===== config.mk =====
export PLATFORM = asap7
export DESIGN_NAME = alu_op_sched
export DESIGN_NICKNAME = d
export VERILOG_FILES = /design/src/rtl/alu_op_sched.sv
export SDC_FILE = /design/constraint.sdc
export NUM_CORES = 1
export LEC_CHECK = 0
export BUFFER_PORTS_ARGS = -buffer_cell BUFx4_ASAP7_75t_R
export CAP_MARGIN = 20
export CORE_MARGIN = 1.2
export CORE_UTILIZATION = 54
export CORNER = TC
export DETAILED_ROUTE_END_ITERATION = 8
export PLACE_DENSITY = 0.86
export RECOVER_POWER = 50
export SLEW_MARGIN = 20
export SYNTH_ARGS = -nofsm -noshare
export SYNTH_HDL_FRONTEND = slang
export SYNTH_SLANG_ARGS = --single-unit

===== constraint.sdc =====
# times in ps, capacitances in fF
create_clock -name clk -period 460 [get_ports clk]
set_clock_uncertainty 5 [all_clocks]
set_input_delay 92 -clock clk [delete_from_list [all_inputs] [get_ports clk]]
set_output_delay 92 -clock clk [all_outputs]
set_load 1 [all_outputs]

===== src/rtl/alu_op_sched.sv =====
// Two-requester front end for a floating-point ALU with fixed multiply/add latency.
// Round-robin grants one operation at a time, times the ALU latency and returns a response.
module alu_op_sched #(
  parameter int unsigned MUL_LAT = 4,
  parameter int unsigned ADD_LAT = 3
) (
  input  logic        clk,
  input  logic        rst,
  input  logic        req0_valid,
  input  logic        req1_valid,
  output logic        req0_ready,
  output logic        req1_ready,
  input  logic [3:0]  req0_op,
  input  logic [3:0]  req1_op,
  input  logic [31:0] req0_in1,
  input  logic [31:0] req0_in2,
  input  logic [31:0] req1_in1,
  input  logic [31:0] req1_in2,
  output logic [3:0]  alu_control,
  output logic [31:0] alu_in1,
  output logic [31:0] alu_in2,
  output logic        mul_en,
  output logic        add_en,
  input  logic [31:0] alu_result,
  output logic        rsp_valid,
  input  logic        rsp_ready,
  output logic        rsp_id,
  output logic [31:0] rsp_data,
  output logic        rsp_zero,
  output logic        rsp_err
);

  localparam logic [3:0] OP_MUL  = 4'b0010;
  localparam logic [3:0] OP_ADD  = 4'b0100;
  localparam logic [3:0] MUL_CNT = 4'(MUL_LAT - 1);
  localparam logic [3:0] ADD_CNT = 4'(ADD_LAT - 1);

  typedef enum logic [1:0] {ST_IDLE, ST_ISSUE, ST_WAIT, ST_RESP} state_t;

  state_t      state;
  logic        rr_ptr;    // requester that wins the next contention
  logic        id_q;
  logic [3:0]  cnt;

  logic        any_valid;
  logic        grant_id;
  logic        hs;
  logic        sel_legal;
  logic [3:0]  sel_op;
  logic [31:0] sel_in1;
  logic [31:0] sel_in2;

  assign any_valid  = req0_valid | req1_valid;
  assign grant_id   = (req0_valid & req1_valid) ? rr_ptr : ~req0_valid;
  assign req0_ready = (state == ST_IDLE) & any_valid & ~grant_id;
  assign req1_ready = (state == ST_IDLE) & any_valid &  grant_id;
  assign hs         = (state == ST_IDLE) & any_valid;

  assign sel_op    = grant_id ? req1_op  : req0_op;
  assign sel_in1   = grant_id ? req1_in1 : req0_in1;
  assign sel_in2   = grant_id ? req1_in2 : req0_in2;
  assign sel_legal = (sel_op == OP_MUL) | (sel_op == OP_ADD);

  // NOTE: every register here is assigned with <= so all updates land together at the
  // edge; mixing in blocking assignments would make results depend on statement order.
  always_ff @(posedge clk or negedge rst) begin
    if (!rst) begin
      state       <= ST_IDLE;
      rr_ptr      <= 1'b0;
      id_q        <= 1'b0;
      cnt         <= '0;
      alu_control <= '0;
      alu_in1     <= '0;
      alu_in2     <= '0;
      mul_en      <= 1'b0;
      add_en      <= 1'b0;
      rsp_valid   <= 1'b0;
      rsp_id      <= 1'b0;
      rsp_data    <= '0;
      rsp_zero    <= 1'b0;
      rsp_err     <= 1'b0;
    end else begin
      mul_en <= 1'b0;
      add_en <= 1'b0;
      case (state)
        ST_IDLE: begin
          if (hs) begin
            id_q <= grant_id;
            if (sel_legal) begin
              alu_control <= sel_op;
              alu_in1     <= sel_in1;
              alu_in2     <= sel_in2;
              mul_en      <= (sel_op == OP_MUL);
              add_en      <= (sel_op == OP_ADD);
              state       <= ST_ISSUE;
            end else begin
              // Illegal op never reaches the ALU; answer with an error straight away.
              rsp_valid <= 1'b1;
              rsp_id    <= grant_id;
              rsp_data  <= '0;
              rsp_zero  <= 1'b1;
              rsp_err   <= 1'b1;
              state     <= ST_RESP;
            end
          end
        end
        ST_ISSUE: begin
          cnt   <= (alu_control == OP_MUL) ? MUL_CNT : ADD_CNT;
          state <= ST_WAIT;
        end
        ST_WAIT: begin
          if (cnt == 4'd0) begin
            rsp_valid   <= 1'b1;
            rsp_id      <= id_q;
            rsp_data    <= alu_result;
            rsp_zero    <= (alu_result == 32'd0);
            rsp_err     <= 1'b0;
            alu_control <= '0;
            alu_in1     <= '0;
            alu_in2     <= '0;
            state       <= ST_RESP;
          end else begin
            cnt <= cnt - 4'd1;
          end
        end
        ST_RESP: begin
          if (rsp_ready) begin
            rsp_valid <= 1'b0;
            rsp_id    <= 1'b0;
            rsp_data  <= '0;
            rsp_zero  <= 1'b0;
            rsp_err   <= 1'b0;
            rr_ptr    <= ~id_q;
            state     <= ST_IDLE;
          end
        end
        default: state <= ST_IDLE;
      endcase
    end
  end

endmodule


==> out/metrics.yaml, run 1 <==
status:
  status: "finished clean"
detailed_routing:
  post_drt_wl_per_cell_um: 2.09
  drtAntennaViolNets: 0
  vias: 8168
  drtPass1Iterations: 4
  viasPerCell: 6.81
  dr.first_iter.drc_count: 205
  drc_errors: 0
  drt_wl_total_um: 2500
synth:
  ys_seq_area_share_pct: 44.9
  ys_seq_elements: 114
  yosysMostFrequentCell: "AOI21x1"
  synthTopCellsByArea: "DFFASRHQNx1 (45%), AOI21x1 (16%), AO21x1 (9.7%)"
  synth.top_cell.area_share_pct: 44.9
  synth.distinct_cells: 31
  synth_ff_type: "DFFASRHQNx1"
  synth_common_cells: "AOI21x1 (131), INVx1 (117), DFFASRHQNx1 (114)"
  yosysTopAreaCell: "DFFASRHQNx1"
  async_reset_ff_share_pct: 100
  yosys_warnings: 1
  synth.avg_cell_area_um2: 0.134
  syn_area_um2: 96.3
  syn_inst: 720
cts:
  clock-sinks: 114
  cts_resized: 0
  clkLatencyLatePin_ps: 82
  cts_setup_buffers: 0
  cts_hold_buf: 0
  root_buffer: "BUFx4"
  cts_tree: "built"
  cts_buffer_depth: 2
  cts_max_level: 4
  cts_buffers: 17
  clkTransAtPathRegs_ps: 14
critical_path:
  end_kind: "register"
  crit_path_max_fanout: 37
  startpoint_type: "register"
  startpoint: "state[0]"
  r2r_start: "state[0]"
  worstSetupPathType: "register to register"
  cp.required_ps: 512
  arrival_ps: 460
finish:
  seqCellArea_um2: 43.2
  final_cells: 1200
  fillers: 925
  final_layout_size_suffix_gt1_share_pct: 37.6
  fin_util_pct: 77.8
  multi_input_area_um2: 42.7
  area_delta_synth_final_pct: 39.0
  insertedDiodeCount: 0
  nets: 1264
min_path:
  hold_path_class: "input pin to register"
  hold_path_startpoint: "rsp_ready"
timing:
  grt_setup_unrepaired: "false"
  max_freq_mhz: 2450
  fin_setup_tns_ps: 0
  hold_viol_final: 0
  setup_viol: 0
  slew_headroom_pct: 16.1
  min_period_ps: 408
  whs_ps: 34.9
  slew_viol_final: 0
  tightestPinTransition_ps: 269
  fin_crit_sh_pct: 88.6
die:
  start_util_pct: 56.0
  io_pins: 281
  core-area_um2: 172
  die_h_um: 15.8
  die-area_um2: 248
  std_cell_rows: 48
  die_width_um: 15.8
placed_design:
  place_inst: 1168
  place_congestion: 0.579
  dp_hpwl_um: 1920
  io_buffers: 280
global_routing:
  gr-total-overflow: 0
  grt_pass1_vias: 7421
  grt_pass1_wl_um: 3850
  grt_usage_pct: 12.2
  grt_max_degree: 61
power_and_ir_drop:
  ir_worst_vdd_uv: 5700
  total_power_uw: 1870
  powerDensity_nw_per_um2: 13900
  p_leak_uw: 0.104
flow_run:
  drv_cap: 0
final cells by class:
class                   instances  area share, %
inverters                     118           3.86
flip-flops and latches        114           32.3
well taps                      96           2.09
multi-input cells             431           31.9
clock inverters                 7          0.403
repair buffers                295           22.4
clock buffers                  25           3.40
tie cells                     114           3.72
sequential cells by signal (all words and copies together) (netlist names):
name and cells:
mul_en 1, rsp_err 1, rsp_valid 1, rsp_data 32, add_en 1, rsp_id 1, rr_ptr 1, id_q 1
alu_in2 32, cnt 4, alu_in1 32, alu_control 4, rsp_zero 1, state 2
power by group:
part           switching, uW  leakage, uW  internal (uW)
Sequential              92.1       0.0196            474
Combinational            505       0.0772            468
Clock                    122      0.00722            205
stage by stage:
step	area [um^2]	setup WS, ps
after global placement	129	79.3
final	134	52.3
after floorplan	101	137
after detailed placement	129	76.9
after global routing	134	39.2
after CTS	134	78.5
metal layers:
layer	wire, um	vias up	track usage [%]
M7	0	-	0
M4	340	187	4.57
M6	0	0	0
M2	787	4280	26.2
M3	1210	703	24.6
M5	165	0	4.75
M1	-	2998	-
layout by cell type (no fill, tap or decap):
master	instances
OR5x1	5
INVx1	117
AND4x1	3
AO222x2	1
INVx3	5
NOR2x1	7
BUFx6f	2
AO21x1	107
OAI21x1	3
OA21x2	10
XOR2x2	2
BUFx10	19
AND3x1	72
OA31x2	1
XNOR2x2	1
OR4x1	5
INVx2	1
INVx4	2
AO22x1	1
OA211x2	2
BUFx4	280
NAND3x1	1
BUFx2	6
AOI21x1	131
AO32x1	1
OR2x2	1
AND2x2	68
BUFx8	2
DFFASRHQNx1	114
NAND2x1	4
BUFx3	11
TIEHIx1	114
NAND2x2	1
OR3x1	4
critical path, cell delays in order (launching register included):
cell and delay (ps):
DFFASRHQNx1 103, BUFx2 73, NAND2x1 49, BUFx3 85, AOI21x1 33, AOI21x1 19
logic make-up (layout without fill, tap and decap cells):
family / Yosys count / after routing / share of synthesized area [%]
flops: 114 / 114 / 44.9
simple gates: 171 / 171 / 15.9
xor+xnor: 3 / 3 / 0.499
buf+inv: 174 / 445 / 10.7
compound gates: 257 / 257 / 27.9
other cells: 1 / 114 / 0.0454
path summary, 6_finish.rpt:
path                               end  slack, ps  depth (start not counted)
setup / recovery           alu_in1[13]         52                          5
hold / removal                state[0]         35                          3
setup reg to reg           alu_in1[13]         52                          5
hold reg to reg            alu_in1[26]         52                          1
max in group asynchronous   alu_in2[1]        180                          2
min in group asynchronous  alu_in1[25]         54                          1
(Power assumes the default switching activity.)
==> inputs of run 2 (changes only) <==
--- a/config.mk
+++ b/config.mk
@@ -7,7 +7,6 @@
 export LEC_CHECK = 0
 export BUFFER_PORTS_ARGS = -buffer_cell BUFx4_ASAP7_75t_R
 export CAP_MARGIN = 20
-export CORE_MARGIN = 1.2
 export CORE_UTILIZATION = 54
 export CORNER = TC
 export DETAILED_ROUTE_END_ITERATION = 8
==> run 2 against run 1 <==
- the flow now finishes with violations (max-slew violations)
- design area grew 1.1%
- worst setup slack gained 23 ps
- sequential share of layout area shrank 0.35 points
- combinational power grew 2.2%
- critical path type unchanged
- critical path depth grew 2
- sequential cell count is the same
- maximum frequency grew 6.0%
- critical endpoint is now alu_in1[4]
==> out/metrics.yaml, run 2 (synthesis gave the netlist of run 1 again) <==
finish:
  area_delta_synth_final_pct: 40.5
  nets: 1272  # +0.63%
  final_area_um2: 135  # +1.1%
  reg.largest.list: "alu_in1 (32), alu_in2 (32), rsp_data (32)"
  final_cell_mix: "BUFx4 (280), AOI21x1 (131), INVx1 (117)"
  fillers: 931  # +0.65%
  final_layout_size_suffix_gt1_share_pct: 38.0  # +0.39 points
  layout_commonest_cell: "BUFx4"
  insertedDiodeCount: 0  # unchanged
critical_path:
  cp.required_ps: 516  # +4 ps
  startpoint: "state[0]"
  end_kind: "register"
  worst_r2r_endpoint: "alu_in1[4]"
  startpoint_type: "register"
  worstRegToRegCells: 7  # +2
  ff2ff_setup_slack_ps: 75  # +23 ps
  crit_end: "alu_in1[4]"
  r2r_start: "state[0]"
  worstSetupPathType: "register to register"
  arrival_ps: 441  # -19 ps
  crit_path_max_fanout: 24  # -35%
cts:
  clock-sinks: 114  # unchanged
  clkLatencyLatePin_ps: 82  # about the same
  cts_tree: "built"
  cts_buffers: 17  # unchanged
  cts_setup_buffers: 0  # unchanged
  cts_resized: 0  # unchanged
  root_buffer: "BUFx4"
  clkTransAtPathRegs_ps: 14  # about the same
  cts_max_level: 4  # unchanged
  cts_buffer_depth: 2  # unchanged
  cts_hold_buf: 0  # unchanged
detailed_routing:
  drtPass1Iterations: 4  # unchanged
  dr.first_iter.drc_count: 208  # +1.5%
  drc_errors: 0  # unchanged
  drt_wl_total_um: 2430  # -3.0%
  drtAntennaViolNets: 0  # unchanged
  post_drt_wl_per_cell_um: 2.01  # -3.8%
  viasPerCell: 6.56  # -3.6%
  vias: 7932  # -2.9%
power_and_ir_drop:
  ir_worst_vdd_uv: 6710  # +18%
  powerDensity_nw_per_um2: 14100  # +0.99%
  p_leak_uw: 0.107  # +2.8%
global_routing:
  grt_usage_pct: 12.4  # +0.21 points
  grt_pass1_wl_um: 3690  # -4.1%
  grt_max_degree: 79  # +30%
  grt_pass1_vias: 7476  # +0.74%
  gr-total-overflow: 0  # unchanged
die:
  std_cell_rows: 49  # +2.1%
  io_pins: 281  # unchanged
  die_width_um: 15.4  # -2.5%
  start_util_pct: 54.8  # -1.1 points
  die_h_um: 15.4  # -2.5%
  core-area_um2: 176  # +2.1%
  die-area_um2: 236  # -5.0%
min_path:
  hold_path_startpoint: "rsp_ready"
  hold_path_class: "input pin to register"
placed_design:
  dpl-instance-area_um2: 130  # +0.81%
  dp_hpwl_um: 1850  # -3.6%
  place_congestion: 0.574  # -0.88%
  io_buffers: 280  # unchanged
timing:
  grt_setup_unrepaired: "false"
  fin_setup_tns_ps: 0  # unchanged
  slew_headroom_pct: -12.5  # -29 points
  slew_viol_final: 79  # +79
  hold_viol_final: 0  # unchanged
  tightestPinTransition_ps: 360  # +91.5 ps
  fin_crit_sh_pct: 83.6  # -5.0 points
  min_period_ps: 385  # -23.0 ps
  setup_viol: 0  # unchanged
  max_freq_mhz: 2600  # +6.0%
flow_run:
  drv_cap: 0  # unchanged
status:
  status: "finished with violations"
  violations: "max-slew violations"
[run 2: cell count changes in the layout (fill, tap and decap cells not counted), sizes merged]
cell and change:
BUF +9, INV -2
[run 2: metal layers]
layer	wire length (um)	global-route usage [%]	up-vias
M1	-	-	3013
M2	750	26.1	4126
M3	1200	25.7	611
M4	316	4.31	182
M5	156	4.80	0
M6	0	0	0
M7	0	0	-
[run 2: worst min-delay path by stage]
stage | to | slack, ps | cells after the start
floorplan | alu_in1[10] | 51 | 1
global placement | alu_in1[21] | 52 | 1
detailed placement | alu_in1[2] | 53 | 1
CTS | state[0] | 32 | 3
global route | state[0] | 31 | 3
finish | state[0] | 35 | 3
[run 2: metrics by stage]
stage / power, uW / instances / utilization (%) / hold WS [ps] / setup slack, ps
final: 1900 / 1209 / 77.0 / 34.9 / 75.3
after global routing: 1970 / 1209 / 77.0 / 30.6 / 60.0
after CTS: 1910 / 1209 / 77.1 / 32.2 / 87.8
after detailed placement: 1560 / 1178 / 74.0 / 52.9 / 65.3
after global placement: 1550 / 1178 / 74.0 / 52.5 / 70.0
after floorplan: 1270 / 833 / - / 51.0 / 137
[run 2: layout make-up]
cell class,instances,area [um^2],area share [%]
sequential,114,43.2,31.9
tie,114,4.99,3.68
timing repair buffer,303,31.0,22.9
clock inverter,5,0.423,0.312
inverter,118,5.18,3.82
clock buffer,26,4.99,3.68
tap,98,2.86,2.11
multi-input combinational,431,42.7,31.6
[run 2: critical path, cell delays in order, from the launching register on]
cell         delay [ps]
DFFASRHQNx1          62
BUFx2                54
AND2x2               41
AO21x1               29
OA31x2               76
BUFx6f               46
AOI21x1              16
AOI21x1              17
[run 2: power breakdown]
group          leakage [uW]  internal (uW)  switching, uW
clock network       0.00784            225            123
registers            0.0196            474           88.9
logic                0.0794            484            510
==> inputs of run 3 (changes only) <==
--- a/config.mk
+++ b/config.mk
@@ -7,10 +7,10 @@
 export LEC_CHECK = 0
 export BUFFER_PORTS_ARGS = -buffer_cell BUFx4_ASAP7_75t_R
 export CAP_MARGIN = 20
-export CORE_UTILIZATION = 54
+export CORE_UTILIZATION = 46
 export CORNER = TC
 export DETAILED_ROUTE_END_ITERATION = 8
-export PLACE_DENSITY = 0.86
+export PLACE_DENSITY = 0.78
 export RECOVER_POWER = 50
 export SLEW_MARGIN = 20
 export SYNTH_ARGS = -nofsm -noshare
==> constraint.sdc (replaced) <==
# times in ps, capacitances in fF
create_clock -name clk -period 310 [get_ports clk]
set_clock_uncertainty 5 [all_clocks]
set_input_delay 62 -clock clk [delete_from_list [all_inputs] [get_ports clk]]
set_output_delay 62 -clock clk [all_outputs]
set_load 1 [all_outputs]
==> run 3 against run 2 <==
- the flow now finishes without violations
- critical path depth stayed put
- sequential share of layout area is 1.2 points lower
- power is 56% higher
- cell count is 3.7% higher
- combinational power is 65% higher
- critical endpoint is now alu_in1[27]
- largest cell class unchanged
- largest power group unchanged
==> out/metrics.yaml, run 3 (synthesis gave the netlist of run 1 again) <==
status:
  status: "finished clean"
timing:
  grt_setup_unrepaired: "true"
  setup_viol: 0  # unchanged
  max_freq_mhz: 3250  # +25%
  fin_setup_tns_ps: 0  # unchanged
  fin_crit_sh_pct: 99.2  # +16 points
  slew_viol_final: 0  # -100%
  hold_viol_final: 0  # unchanged
  tightestPinTransition_ps: 215  # -145 ps
  slew_headroom_pct: 32.8  # +45 points
  min_period_ps: 308  # -77.1 ps
die:
  io_pins: 281  # unchanged
  die-area_um2: 271  # +15%
  die_h_um: 16.5  # +7.3%
  std_cell_rows: 53  # +8.2%
  start_util_pct: 46.7  # -8.1 points
  die_width_um: 16.5  # +7.3%
  core-area_um2: 206  # +17%
detailed_routing:
  dr.first_iter.drc_count: 162  # -22%
  drtPass1Iterations: 3  # -1
  drc_errors: 0  # unchanged
  vias: 8143  # +2.7%
  drtAntennaViolNets: 0  # unchanged
  viasPerCell: 6.49  # -1.0%
  post_drt_wl_per_cell_um: 1.98  # -1.4%
  drt_wl_total_um: 2480  # +2.3%
cts:
  root_buffer: "BUFx4"
  clock-sinks: 114  # unchanged
  clkLatencyLatePin_ps: 82  # about the same
  cts_buffer_depth: 2  # unchanged
  clkTransAtPathRegs_ps: 15  # about the same
  cts_buffers: 17  # unchanged
  cts_tree: "built"
  cts_max_level: 4  # unchanged
critical_path:
  arrival_ps: 363  # -78 ps
  cp_slowest_stage_delay_ps: 59  # -17 ps
  end_kind: "register"
  crit_top_cell: "AOI21x1"
  startpoint_type: "register"
  worstRegToRegCells: 7  # unchanged
  ff2ff_setup_slack_ps: 2  # -73 ps
  r2r_start: "state[1]"
  cp.required_ps: 365  # -151 ps
  worst_r2r_endpoint: "alu_in1[27]"
  worstSetupPathType: "register to register"
  crit_path_max_fanout: 52  # +120%
  path_cells: "BUFx3, INVx2, BUFx4f, NAND2x2, BUFx24, AOI21x1, AOI21x1"
  slowest_stage: "DFFASRHQNx1"
power_and_ir_drop:
  powerDensity_nw_per_um2: 21200  # +50%
  ir_worst_vdd_uv: 9740  # +45%
  p_leak_uw: 0.116  # +8.2%
finish:
  layout_commonest_cell: "BUFx4"
  reg.largest.list: "alu_in1 (32), alu_in2 (32), rsp_data (32)"
  nets: 1309  # +2.9%
  insertedDiodeCount: 0  # unchanged
  area_delta_synth_final_pct: 45.9
  final_cell_mix: "BUFx4 (281), AOI21x1 (131), INVx1 (116)"
  fin_util_pct: 68.1  # -8.9 points
  final_layout_size_suffix_gt1_share_pct: 40.3  # +2.3 points
placed_design:
  place_congestion: 0.571  # -0.54%
  dp_hpwl_um: 1910  # +3.2%
  io_buffers: 280  # unchanged
global_routing:
  grt_max_degree: 53  # -33%
  gr-total-overflow: 0  # unchanged
  grt_pass1_wl_um: 3780  # +2.2%
  grt_usage_pct: 11.0  # -1.5 points
  grt_pass1_vias: 7579  # +1.4%
min_path:
  hold_path_class: "input pin to register"
  hold_path_startpoint: "alu_result[27]"
  holdPathStages: 3  # unchanged
  min_to: "rsp_data[27]"
flow_run:
  drv_cap: 0  # unchanged
run 3: cell count changes in the layout (fill, tap and decap cells not counted), moves of 2 or more:
cell	delta
INVx4	+2
NAND2x1	-2
BUFx6f	+3
BUFx8	-2
BUFx12f	+6
BUFx3	+21
BUFx2	+3
BUFx4f	+3
NAND2x2	+2
run 3: worst max path at each step:
stage                     from           to
finish                state[1]  alu_in1[27]
global route            cnt[2]  alu_in2[13]
global placement    req0_op[1]   alu_in2[3]
CTS                   state[0]  alu_in2[13]
detailed placement  req0_op[1]  alu_in1[23]
floorplan             state[1]  alu_in1[10]
run 3: layout make-up:
class / count / area, um^2
clock inverters: 5 / 0.423
inverters: 118 / 5.19
tie cells: 114 / 4.99
clock buffers: 26 / 4.91
repair buffers: 340 / 35.9
flip-flops and latches: 114 / 43.2
multi-input cells: 431 / 42.9
fillers: 1132 / 65.7
well taps: 106 / 3.09
run 3: stage by stage:
step	cell area [um^2]	worst slack (ps)	total power, uW	hold WS (ps)	std cells
floorplan	101	0.900	1880	35.8	833
global placement	133	-23.0	2370	52.2	1205
detailed placement	133	-27.4	2390	52.8	1205
CTS	139	-7.00	2920	9.62	1243
global route	141	-4.69	3080	12.4	1254
finish	141	2.41	2980	18.1	1254
run 3: timing repair:
action / 4_1_cts / 5_1_grt
resized for setup: 2 / 24
endpoints found under the setup margin: 5 / 64
cloned: 0 / 4
setup buffers: 6 / 7
hold endpoints to repair: 35 / 0
hold buffers: 2 / 0
pin swaps: 1 / 4
run 3: power by group:
group / internal (uW) / switching [uW] / total [uW]
Combinational: 838 / 802 / 1640
Clock: 329 / 182 / 511
Sequential: 703 / 121 / 824
Total: 1870 / 1110 / 2980
run 3: per-layer routing:
layer	wire length [um]	up-vias	track usage (%)	part of all wire (%)
M7	0	-	0	0
M4	318	191	4.59	13
M1	-	3087	-	-
M3	1170	567	21.5	47
M2	836	4298	23.7	34
M5	156	0	4.20	6.3
M6	0	0	0	0
run 3: critical path: cells and delay by family (launching register included):
family                 cells  cell delay, ps
buffers and inverters      4             101
DFF                        1              59
AOI/OAI and AO/OA          2              47
and+or+nand+nor            1              28
